--- src/rtl/pattern_gen_multi.sv ---
// Multi-mode pattern generator: repaints a 1-bit framebuffer one pixel per clock and
// presents it as MAX7219 row-register command words for every 8x8 device.

package max7219_types;
   localparam logic [3:0] HDR = 4'h0;

   // Digit registers 1..8 hold display rows 0..7.
   function automatic logic [3:0] regRow(input int k);
      return 4'(k + 1);
   endfunction
endpackage

module pattern_gen_multi #(
   parameter int          DISP_ROWS    = 1,
   parameter int          DISP_COLUMNS = 1,
   parameter int          FRAME_DIV    = 1000000,
   parameter logic [15:0] LFSR_SEED    = 16'hACE1
) (
   input  logic        i_Clk,
   input  logic        i_Rst_n,
   input  logic [1:0]  i_Mode,
   input  logic        i_Hold,
   output logic        o_Busy,
   output logic        o_Frame_Done,
   output logic [15:0] o_Frame_Count,
   output logic [0:7][DISP_ROWS-1:0][DISP_COLUMNS-1:0][15:0] o_MAX7219_DataStream
);
   import max7219_types::*;

   localparam int W  = DISP_COLUMNS * 8;
   localparam int H  = DISP_ROWS * 8;
   localparam int XI = $clog2(W);
   localparam int YI = $clog2(H);
   localparam int XW = XI + 1;
   localparam int YW = YI + 1;
   localparam int CW = $clog2(FRAME_DIV + 1);

   localparam logic [XW-1:0] X_LAST  = XW'(W - 1);
   localparam logic [YW-1:0] Y_LAST  = YW'(H - 1);
   localparam logic [CW-1:0] CNT_END = CW'(FRAME_DIV - 1);

   typedef enum logic [1:0] {
      IDLE   = 2'd0,
      UPDATE = 2'd1,
      DONE   = 2'd2,
      WAIT   = 2'd3
   } state_t;

   typedef enum logic [1:0] {
      MODE_CLEAR   = 2'd0,
      MODE_CHECKER = 2'd1,
      MODE_RANDOM  = 2'd2,
      MODE_SCROLL  = 2'd3
   } mode_t;

   state_t                state_q, state_d;
   mode_t                 mode_q, mode_d;
   logic [XW-1:0]         x_q, x_d;
   logic [YW-1:0]         y_q, y_d;
   logic                  phase_q, phase_d;
   logic [15:0]           lfsr_q, lfsr_d;
   logic [CW-1:0]         cnt_q, cnt_d;
   logic [15:0]           count_q, count_d;
   logic [H-1:0][W-1:0]   fb_q, fb_d;

   logic [XI-1:0] xIdx;
   logic [YI-1:0] yIdx;
   logic [XW-1:0] xPlus;
   logic [XI-1:0] xNext;
   logic          lastX;
   logic          lastY;
   logic [15:0]   lfsrNext;
   logic          pixel;

   assign xIdx     = x_q[XI-1:0];
   assign yIdx     = y_q[YI-1:0];
   assign xPlus    = x_q + XW'(1);
   assign xNext    = xPlus[XI-1:0];
   assign lastX    = (x_q == X_LAST);
   assign lastY    = (y_q == Y_LAST);
   assign lfsrNext = {lfsr_q[0] ^ lfsr_q[2] ^ lfsr_q[3] ^ lfsr_q[5], lfsr_q[15:1]};

   // Pixel value for the current raster position; SCROLL reads the right-hand
   // neighbour, which has not yet been rewritten in this frame.
   always_comb begin
      pixel = 1'b0;
      case (mode_q)
         MODE_CHECKER: pixel = x_q[0] ^ y_q[0] ^ phase_q;
         MODE_RANDOM:  pixel = lfsr_q[0];
         MODE_SCROLL:  pixel = lastX ? lfsr_q[0] : fb_q[yIdx][xNext];
         default:      pixel = 1'b0;
      endcase
   end

   always_comb begin
      state_d = state_q;
      mode_d  = mode_q;
      x_d     = x_q;
      y_d     = y_q;
      phase_d = phase_q;
      lfsr_d  = lfsr_q;
      cnt_d   = cnt_q;
      count_d = count_q;
      fb_d    = fb_q;

      case (state_q)
         IDLE: begin
            mode_d  = mode_t'(i_Mode);
            state_d = UPDATE;
         end
         UPDATE: begin
            fb_d[yIdx][xIdx] = pixel;
            if (mode_q == MODE_RANDOM || mode_q == MODE_SCROLL) begin
               lfsr_d = lfsrNext;
            end
            if (lastX) begin
               x_d = '0;
               if (lastY) begin
                  state_d = DONE;
               end else begin
                  y_d = y_q + YW'(1);
               end
            end else begin
               x_d = xPlus;
            end
         end
         DONE: begin
            count_d = count_q + 16'd1;
            phase_d = ~phase_q;
            x_d     = '0;
            y_d     = '0;
            cnt_d   = '0;
            state_d = WAIT;
         end
         WAIT: begin
            // The counter parks at its final value while the image is held.
            if (cnt_q == CNT_END) begin
               if (!i_Hold) begin
                  mode_d  = mode_t'(i_Mode);
                  state_d = UPDATE;
               end
            end else begin
               cnt_d = cnt_q + CW'(1);
            end
         end
         default: state_d = IDLE;
      endcase
   end

   always_ff @(posedge i_Clk or negedge i_Rst_n) begin
      if (!i_Rst_n) begin
         state_q <= IDLE;
         mode_q  <= MODE_CLEAR;
         x_q     <= '0;
         y_q     <= '0;
         phase_q <= 1'b0;
         lfsr_q  <= LFSR_SEED;
         cnt_q   <= '0;
         count_q <= '0;
         fb_q    <= '0;
      end else begin
         state_q <= state_d;
         mode_q  <= mode_d;
         x_q     <= x_d;
         y_q     <= y_d;
         phase_q <= phase_d;
         lfsr_q  <= lfsr_d;
         cnt_q   <= cnt_d;
         count_q <= count_d;
         fb_q    <= fb_d;
      end
   end

   // Device (r,c) row k takes its data byte from framebuffer row r*8+k, leftmost column in bit 0.
   always_comb begin
      o_MAX7219_DataStream = '0;
      for (int k = 0; k < 8; k++) begin
         for (int r = 0; r < DISP_ROWS; r++) begin
            for (int c = 0; c < DISP_COLUMNS; c++) begin
               o_MAX7219_DataStream[k][r][c] = {HDR, regRow(k), fb_q[r*8+k][c*8 +: 8]};
            end
         end
      end
   end

   assign o_Busy        = (state_q == UPDATE);
   assign o_Frame_Done  = (state_q == DONE);
   assign o_Frame_Count = count_q;

endmodule

--- config.mk ---
export PLATFORM = asap7
export DESIGN_NAME = pattern_gen_multi
export DESIGN_NICKNAME = d
export VERILOG_FILES = /design/src/rtl/pattern_gen_multi.sv
export SDC_FILE = /design/constraint.sdc
export NUM_CORES = 1
export LEC_CHECK = 0
export ABC_AREA = 0
export BUFFER_PORTS_ARGS = -buffer_cell BUFx2_ASAP7_75t_R
export CAP_MARGIN = 20
export CORE_UTILIZATION = 34
export CORNER = BC
export CTS_CLUSTER_DIAMETER = 15
export CTS_CLUSTER_SIZE = 25
export DETAILED_ROUTE_END_ITERATION = 10
export PLACE_DENSITY = 0.55
export SLEW_MARGIN = 20
export SYNTH_ARGS = -nofsm -noshare
export SYNTH_HDL_FRONTEND = slang
export SYNTH_SLANG_ARGS = --single-unit
--- constraint.sdc ---
# times in ps, capacitances in fF
create_clock -name i_Clk -period 500 [get_ports i_Clk]
set_input_delay 25 -clock i_Clk [delete_from_list [all_inputs] [get_ports i_Clk]]
set_output_delay 25 -clock i_Clk [all_outputs]
set_load 0.5 [all_outputs]
==> results of run 1 <==
[flip-flops by register name, summed over array words and instances, names as in the netlist]
| name | flops |
|---|---|
| o_MAX7219_DataStream | 64 |
| cnt_q | 20 |
| lfsr_q | 16 |
| o_Frame_Count | 16 |
| x_q | 4 |
| y_q | 4 |
| mode_q | 2 |
| state_q | 2 |
| phase_q | 1 |
[metal layers]
| layer | GRT usage (%) | up-vias | part of all wire [%] |
|---|---|---|---|
| M4 | 2.172 | 109 | 7.1 |
| M5 | 2.038 | 0 | 3.6 |
| M6 | 0 | 0 | 0 |
| M1 | - | 2971 | - |
| M7 | 0 | - | 0 |
| M2 | 18.59 | 4620 | 43 |
| M3 | 14.60 | 439 | 47 |
[cell usage after synthesis (all sizes together)]
master,instances
OR2,8
OA211,14
BUF,120
AND5,2
DFFASRHQN,129
XNOR2,20
AND3,44
OA21,74
AOI21,16
OR4,15
AOI211,3
AND2,21
AND4,7
AO31,1
AO32,4
TIELO,1
NAND3,2
OR5,10
AO221,1
XOR2,10
AO21,19
INV,100
AOI221,1
NOR2,14
OA22,3
OR3,92
NAND2,27
OAI21,79
NOR3,1
TIEHI,1
[worst paths after layout]
check	end	cells past startpoint
worst min register to register	lfsr_q[1]	1
worst min-delay path	state_q[1]	5
worst max register to register	o_MAX7219_DataStream[39]	7
max in group asynchronous	o_MAX7219_DataStream[71]	5
min in group asynchronous	o_MAX7219_DataStream[16]	5
worst max-delay path	o_MAX7219_DataStream[39]	7
[layout make-up]
type	instances	area, sq um	area share, %
clock inverter	10	1.094	0.8420
inverter	100	4.389	3.379
clock buffer	21	4.141	3.189
tap	134	3.907	3.009
sequential	129	48.90	37.66
multi-input combinational	488	50.90	39.19
timing repair buffer	106	8.092	6.231
tie	193	8.442	6.501
[critical path, stage by stage, from the launching register on]
cell and delay, ps:
DFFASRHQNx1 71, BUFx3 43, XOR2x2 36, XNOR2x2 24
AO32x1 22, BUFx3 34, OR3x1 45, OA21x2 18
[power by group through the flow]
| stage | clock (W) | sequential [W] | combinational (W) |
|---|---|---|---|
| 5_1_grt | 0.000435 | 0.000217 | 0.0000339 |
| 3_5_place_dp | 0 | 0.000223 | 0.0000283 |
| 3_3_place_gp | 0 | 0.000223 | 0.0000273 |
| 4_1_cts | 0.000424 | 0.000217 | 0.0000304 |
| 6_report | 0.000419 | 0.000217 | 0.0000308 |
| 2_1_floorplan | 0 | 0.000222 | 0.0000288 |
[metrics by stage]
stage / hold WS [ps] / instances / utilization (%) / area [sq um] / power [W]
floorplan: -0.7917 / 1030 / - / 121.5 / 0.0002513
global placement: 38.84 / 1137 / 37.50 / 123.4 / 0.0002499
detailed placement: 37.76 / 1138 / 37.59 / 123.8 / 0.0002509
CTS: 3.172 / 1181 / 39.45 / 129.9 / 0.0006719
global route: 1.899 / 1181 / 39.45 / 129.9 / 0.0006866
finish: 4.985 / 1181 / 39.45 / 129.9 / 0.0006671
[timing repair]
action,in CTS,in global routing
gates resized for setup,0,0
hold buffers,12,0
hold endpoints to repair,41,0
[logic make-up (layout without fill, tap and decap cells)]
logic type / count (synthesis) / in the layout / share of synthesized area [%]
simple gates: 243 / 243 / 19.57
buf+inv: 220 / 237 / 11.75
compound gates: 215 / 215 / 21.15
flops: 129 / 129 / 43.20
xor+xnor: 30 / 30 / 4.251
other cells: 2 / 193 / 0.07729
==> flow_metrics.tcl, run 1 <==
set metrics [dict create \
    crit_path_start_kind "flip-flop" \
    synth.ff_latch_count 129 \
    mostFrequentLayoutCell "TIEHIx1" \
    worstPathRequired_ps 556 \
    cts_setup_buffers 0 \
    syn_area_sq_um 113.2 \
    port_buffers 86 \
    synth_top_area_share_pct 43.20 \
    vias 8139 \
    numClockSinks 129 \
    synthCells 839 \
    grt_pass1_wl_um 3997 \
    ys_seq_area_share_pct 43.20 \
    htree_levels 4 \
    finalSetupTns_ps 0 \
    grt_pass1_vias 7323 \
    io_pins 151 \
    avgViaCountPerCell 6.892 \
    cts.root.buffer_cell "BUFx4" \
    hold_violations 0 \
    fin_ws_ps 143.9 \
    fmax_mhz 2808 \
    finalSetupViolCount 0 \
    grt_overflow 0 \
    diodes 0 \
    period_needed_ps 356.1 \
    grt_usage_pct 7.634 \
    cp_data_arrival_time_ps 412 \
    p_int_w 0.0004655 \
    die_area_sq_um 409.9 \
    p_per_area_nw_per_um2 5137 \
    path_max_fanout 64 \
    dpl_worst_slack_ps 168.2 \
    initial_core_util_pct 34.38 \
    fin_nets 1040 \
    wl_per_cell_um 2.185 \
    clkPwrFrac_pct 62.8 \
    wl_m4_um 182 \
    r2r_slack_ps 144 \
    syn_avg_cell_area_sq_um 0.1349 \
    core_sq_um 329.2 \
    dr_wl_m3_um 1209 \
    tightest_slew_ps 191.3 \
    path_clk_slew_ps 11 \
    clock_skew_ps 6.056 \
    fillers 1700 \
    yosysWarnings 1 \
    finalWirelength_um 2581 \
    outcome "finished, final reports clean" \
    syn_to_final_growth_pct 14.74 \
    power.leakage_nw 66.98 \
    fin_crit_sh_pct 71.22 \
    seqPwrFrac_pct 32.6 \
    die_w_um 20.25 \
    cts_tree "done" \
    die_h_um 20.25 \
    wl_m2_um 1097 \
    switching_share_pct 30.21 \
    cts.path.max_buffers 2 \
    drv_cap 0 \
    layout_common_cells "142 x TIEHIx1, 129 x DFFASRHQNx1, 99 x INVx1, 98 x BUFx2, 92 x OR3x1" \
    yosysUniqueCellTypes 33 \
    drc 0 \
    drt_iter0_markers 196 \
    gp_congestion 0.5566 \
    ant_nets 0 \
    dr.pass1.iters 4 \
    cts_buffers 17 \
    grt_max_degree 65 \
    fp-row-count 67 \
    critical_path.endpoint_type "flip-flop" \
    ir_drop_mv 2.344 \
    p_sw_w 0.0002015 \
    hp-class "in2reg" \
    relSlewSlack_pct 40.21 \
    crit_start "y_q[0]" \
    hp-start "i_Hold" \
    synth_largest_area_cell "DFFASRHQNx1" \
    critical_path_class "reg2reg" \
    synthTopCellsByArea "DFFASRHQNx1 43%, OAI21x1 8.1%, BUFx2 7.1%" \
    rr_startpoint "y_q[0]" \
    insertion_delay_ps 64 \
    drive_above_1_share_pct 27.60 \
    place_hpwl_um 1799 \
    rsz0062_at_grt "false" \
    pwr-share-comb_pct 4.6 \
    drv_slew 0 \
]
(Power assumes the default switching activity.)
==> inputs of run 2 (changes only) <==
- clock period: 500 -> 350 ps (I/O delays scaled with it)
==> run 2 against run 1 <==
Effect of this change:
- flip-flop and latch count did not move
- sequential share of layout area down 0.25 points
- final area rose by 0.67%
- worst hold slack worse by 1.3 ps
- clock power grew 50%
- combinational power is 43% higher
- global-route usage up 0.20 points
==> flow_metrics.tcl, run 2 (same netlist as run 1, synthesis figures left out) <==
set metrics [dict create \
    path_clk_slew_ps 13 \
    initial_core_util_pct 34.38 \
    cts_buffers 17 \
    grt_usage_pct 7.834 \
    finalSetupTns_ps 0 \
    crit_path_max_incr_delay_ps 58 \
    finalWirelength_um 2607 \
    wl_m2_um 1099 \
    drc 0 \
    die_h_um 20.25 \
    drive_above_1_share_pct 28.36 \
    period_needed_ps 318.6 \
    avgViaCountPerCell 6.783 \
    finalSetupViolCount 0 \
    crit_start "y_q[0]" \
    critical_path.endpoint_type "flip-flop" \
    power.leakage_nw 68.54 \
    fin_crit_sh_pct 91.02 \
    clock_skew_ps 4.834 \
    outcome "finished, final reports clean" \
    rsz0062_at_grt "false" \
    core_sq_um 329.2 \
    cts_tree "done" \
    fin_area_sq_um 130.7 \
    fp-row-count 67 \
    rr_startpoint "y_q[0]" \
    hold_violations 0 \
    insertion_delay_ps 64 \
    critical_path_class "reg2reg" \
    drv_slew 0 \
    grt_pass1_wl_um 4027 \
    crit_path_start_kind "flip-flop" \
    largest_register_ffs 64 \
    timing.critical_path.slowest_stage_cell "DFFASRHQNx1" \
    grt_overflow 0 \
    die_w_um 20.25 \
    ant_nets 0 \
    stdcell_count 1192 \
    syn_to_final_growth_pct 15.51 \
    tightest_slew_ps 145.4 \
    port_buffers 86 \
    cts.root.buffer_cell "BUFx4" \
    grt_max_degree 65 \
    grt_pass1_vias 7278 \
    fmax_mhz 3139 \
    die_area_sq_um 409.9 \
    worstPathRequired_ps 398 \
    place_hpwl_um 1815 \
    fin_nets 1050 \
    dp_cells 1147 \
    ir_drop_mv 3.188 \
    vias 8085 \
    fin_ws_ps 31.43 \
    placed_cell_area_sq_um 124.4 \
    dpl_worst_slack_ps 45.00 \
    cp_data_arrival_time_ps 367 \
    htree_levels 4 \
    path_max_fanout 44 \
    dr.pass1.iters 4 \
    layout_common_cells "142 x TIEHIx1, 129 x DFFASRHQNx1, 99 x INVx1, 99 x BUFx2, 92 x OR3x1" \
    dr_wl_m3_um 1215 \
    hp-class "in2reg" \
    cp.buffers_inverters 2 \
    p_per_area_nw_per_um2 7516 \
    io_pins 151 \
    worstPathCellList "BUFx3 > AND2x2 > AO21x1 > OA21x2 > OA211x2 > OR3x1 > AOI221x1 > BUFx3 > OA21x2" \
    numClockSinks 129 \
    drv_cap 0 \
    relSlewSlack_pct 54.57 \
    wl_m4_um 198 \
    hp-start "i_Mode[0]" \
    gp_congestion 0.5607 \
    drt_iter0_markers 154 \
    r2r_slack_ps 31 \
    cts_repair_resize_count 0 \
    cts.path.max_buffers 2 \
    wl_per_cell_um 2.187 \
    crit_family "compound AO/OA/AOI/OAI gates" \
    mostFrequentLayoutCell "TIEHIx1" \
    diodes 0 \
]
run 2: metrics by stage:
stage	hold slack (ps)	utilization, %	power [W]
2_1_floorplan	-8.292	-	0.0003590
3_3_place_gp	33.84	37.80	0.0003578
3_5_place_dp	34.02	37.80	0.0003578
4_1_cts	0.9432	39.71	0.0009906
5_1_grt	0.1942	39.71	0.001016
6_report	3.707	39.71	0.0009826
run 2: path summary, 6_finish.rpt:
check / endpoint / depth (start not counted)
hold / removal: mode_q[0] / 5
max in group asynchronous: o_MAX7219_DataStream[114] / 5
min in group asynchronous: phase_q / 4
setup / recovery: o_MAX7219_DataStream[82] / 9
hold reg to reg: lfsr_q[1] / 1
setup reg to reg: o_MAX7219_DataStream[82] / 9
run 2: worst reg2reg max path: stages (launching register included):
cell and delay, ps:
DFFASRHQNx1 58, BUFx3 36, AND2x2 32, AO21x1 16, OA21x2 17, OA211x2 25
OR3x1 22, AOI221x1 15, BUFx3 44, OA21x2 39
run 2: timing repair:
action                                 CTS  global route
setup buffers                            0             0
hold buffers                            13             0
endpoints found under the hold margin   53             0
run 2: metal layers:
| layer | track usage, % | vias to the layer above | share of wire (%) |
|---|---|---|---|
| M7 | 0 | - | 0 |
| M6 | 0 | 0 | 0 |
| M5 | 2.197 | 0 | 3.6 |
| M4 | 2.372 | 107 | 7.6 |
| M3 | 14.61 | 418 | 47 |
| M2 | 19.32 | 4568 | 42 |
| M1 | - | 2992 | - |
run 2: report_power, final:
group / internal (W) / switching [W]
Clock: 0.000379 / 0.000249
Combinational: 0.00000643 / 0.0000374
Sequential: 0.000310 / 0.000000684
Total: 0.000695 / 0.000287
run 2: cell type report:
cell class | count | area (sq um)
Clock buffer | 23 | 4.549
Fill cell | 1697 | 198.5
Tie cell | 193 | 8.442
Inverter | 100 | 4.389
Sequential cell | 129 | 48.90
Tap cell | 134 | 3.907
Multi-Input combinational cell | 488 | 50.90
Timing Repair Buffer | 116 | 8.835
Clock inverter | 9 | 0.8165
==> inputs of run 3 (changes only) <==
- CORE_UTILIZATION: 34 -> 45
- PLACE_DENSITY: 0.55 -> 0.68
==> run 3 against run 2 <==
Effect of this change:
- critical path type unchanged
- critical path depth is the same
- critical endpoint is now o_MAX7219_DataStream[17]
- routed wire length shrank 5.3%
- global-route usage rose by 1.5 points
- clock power decreased by 3%
- non-clock buffer count rose by 4
- worst setup slack improved by 2.3 ps
- clock-buffer cell count shrank 4
- maximum frequency rose by 0.72%
- combinational power rose by 4%
- final area grew 0.32%
- via count rose by 2.2%
==> flow_metrics.tcl, run 3 (same netlist as run 1, synthesis figures left out) <==
set metrics [dict create \
    cts_repair_resize_count 0 \
    grt_max_degree 60 \
    path_max_fanout 43 \
    drt_iter0_markers 252 \
    path_common_cell "BUFx3" \
    power.leakage_nw 68.61 \
    p_int_w 0.0006483 \
    hold_violations 0 \
    finalSetupTns_ps 0 \
    largest_register_ffs 64 \
    core_sq_um 247.8 \
    timing.critical_path.slowest_stage_cell "DFFASRHQNx1" \
    critical_path.endpoint_type "flip-flop" \
    seqPwrFrac_pct 32.2 \
    fin_ws_ps 33.70 \
    dr.pass1.iters 4 \
    grt_pass1_wl_um 3887 \
    mostFrequentLayoutCell "TIEHIx1" \
    cts.root.buffer_cell "BUFx4" \
    worstPathRequired_ps 397 \
    diodes 0 \
    grt_usage_pct 9.361 \
    ir_drop_mv 3.244 \
    drive_above_1_share_pct 28.63 \
    pwr-share-comb_pct 4.7 \
    cp_data_arrival_time_ps 363 \
    crit_path_start_kind "flip-flop" \
    grt_pass1_vias 7431 \
    numClockSinks 129 \
    dpl_worst_slack_ps 45.39 \
    path_clk_slew_ps 13 \
    drv_slew 0 \
    p_sw_w 0.0003159 \
    finalSetupViolCount 0 \
    fp-row-count 58 \
    stdcell_count 1178 \
    p_per_area_nw_per_um2 7352 \
    fillers 1364 \
    die_h_um 17.86 \
    drv_cap 0 \
    critical_path_class "reg2reg" \
    htree_levels 4 \
    finalWirelength_um 2469 \
    gp_congestion 0.5737 \
    outcome "finished, final reports clean" \
    relSlewSlack_pct 58.40 \
    syn_to_final_growth_pct 15.88 \
    tightest_slew_ps 133.1 \
    place_hpwl_um 1719 \
    wl_per_cell_um 2.096 \
    clkPwrFrac_pct 63.1 \
    fmax_mhz 3162 \
    grt_overflow 0 \
    layout_common_cells "142 x TIEHIx1, 129 x DFFASRHQNx1, 99 x INVx1, 99 x BUFx2, 92 x OR3x1" \
    initial_core_util_pct 45.68 \
    insertion_delay_ps 65 \
    fin_crit_sh_pct 90.37 \
    io_pins 151 \
    cts_buffers 17 \
    clock_skew_ps 5.747 \
    cts.path.max_buffers 2 \
    cts_tree "done" \
    worstPathCellList "BUFx3 > NAND2x1 > OR2x2 > OA211x2 > AO221x1 > AO21x1 > AOI221x1 > BUFx3 > OA21x2" \
    die_w_um 17.86 \
    crit_path_max_incr_delay_ps 51 \
    finalPower_w 0.0009643 \
    die_area_sq_um 318.9 \
    crit_family "compound AO/OA/AOI/OAI gates" \
    avgViaCountPerCell 7.013 \
    drc 0 \
    cp.buffers_inverters 2 \
    ant_nets 0 \
    port_buffers 86 \
    switching_share_pct 32.76 \
    period_needed_ps 316.3 \
    fin_nets 1054 \
    rsz0062_at_grt "false" \
    vias 8261 \
    dp_cells 1132 \
    hp-class "in2async" \
]
run 3: cell types whose count changed in the layout (fill, tap and decap cells not counted):
| cell | before | now |
|---|---|---|
| BUFx12 | 4 | 1 |
| BUFx3 | 16 | 19 |
| CKINVDCx5p33 | 0 | 3 |
| CKINVDCx6p67 | 0 | 1 |
| INVx3 | 2 | 0 |
| INVx4 | 3 | 2 |
| INVx5 | 4 | 7 |
run 3: routing by layer:
metal / routed length, um / track usage, %
M7: 0 / 0
M6: 0 / 0
M5: 67 / 2.114
M4: 265 / 3.251
M3: 1189 / 18.03
M2: 947 / 22.77
run 3: power groups by stage:
| stage | Clock, W | Combinational [W] | Sequential [W] |
|---|---|---|---|
| 3_3_place_gp | 0 | 0.0000410 | 0.000318 |
| 2_1_floorplan | 0 | 0.0000411 | 0.000318 |
| 4_1_cts | 0.000612 | 0.0000445 | 0.000310 |
| 5_1_grt | 0.000630 | 0.0000498 | 0.000310 |
| 3_5_place_dp | 0 | 0.0000409 | 0.000318 |
| 6_report | 0.000608 | 0.0000456 | 0.000310 |
run 3: worst paths after layout:
check                           slack [ps]  startpoint  cells after the start                        to
worst max-delay path                    34      y_q[0]                      9  o_MAX7219_DataStream[17]
worst max register to register          34      y_q[0]                      9  o_MAX7219_DataStream[17]
min in group i_Clk                       6      i_Hold                      6                state_q[1]
worst min register to register          39  lfsr_q[11]                      1                lfsr_q[11]
max in group asynchronous              293     i_Rst_n                      5  o_MAX7219_DataStream[22]
worst min-delay path                     2     i_Rst_n                      5                 cnt_q[14]
run 3: worst register-to-register path, stage delays in order, from the launching register on:
cell and delay (ps):
DFFASRHQNx1 51, BUFx3 30, NAND2x1 32, OR2x2 27, OA211x2 25, AO221x1 22
AO21x1 15, AOI221x1 15, BUFx3 39, OA21x2 43
run 3: final cells by class:
class | count | area, sq um | area share [%]
Clock inverter | 13 | 2.202 | 1.679
Tie cell | 193 | 8.442 | 6.436
Tap cell | 116 | 3.383 | 2.579
Multi-Input combinational cell | 488 | 50.90 | 38.81
Timing Repair Buffer | 120 | 9.171 | 6.992
Clock buffer | 19 | 3.776 | 2.879
Sequential cell | 129 | 48.90 | 37.28
Inverter | 100 | 4.389 | 3.346
run 3: timing repair:
action / in CTS / in global routing
endpoints found under the hold margin: 45 / 0
setup buffers: 0 / 0
hold buffers: 14 / 0
run 3: through the flow:
stage	util (%)	instance area [sq um]	hold slack, ps
3_5_place_dp	50.11	124.2	35.32
5_1_grt	52.94	131.2	3.585
2_1_floorplan	-	121.5	-8.292
3_3_place_gp	50.11	124.2	35.19
4_1_cts	52.94	131.2	4.451
6_report	52.94	131.2	2.261
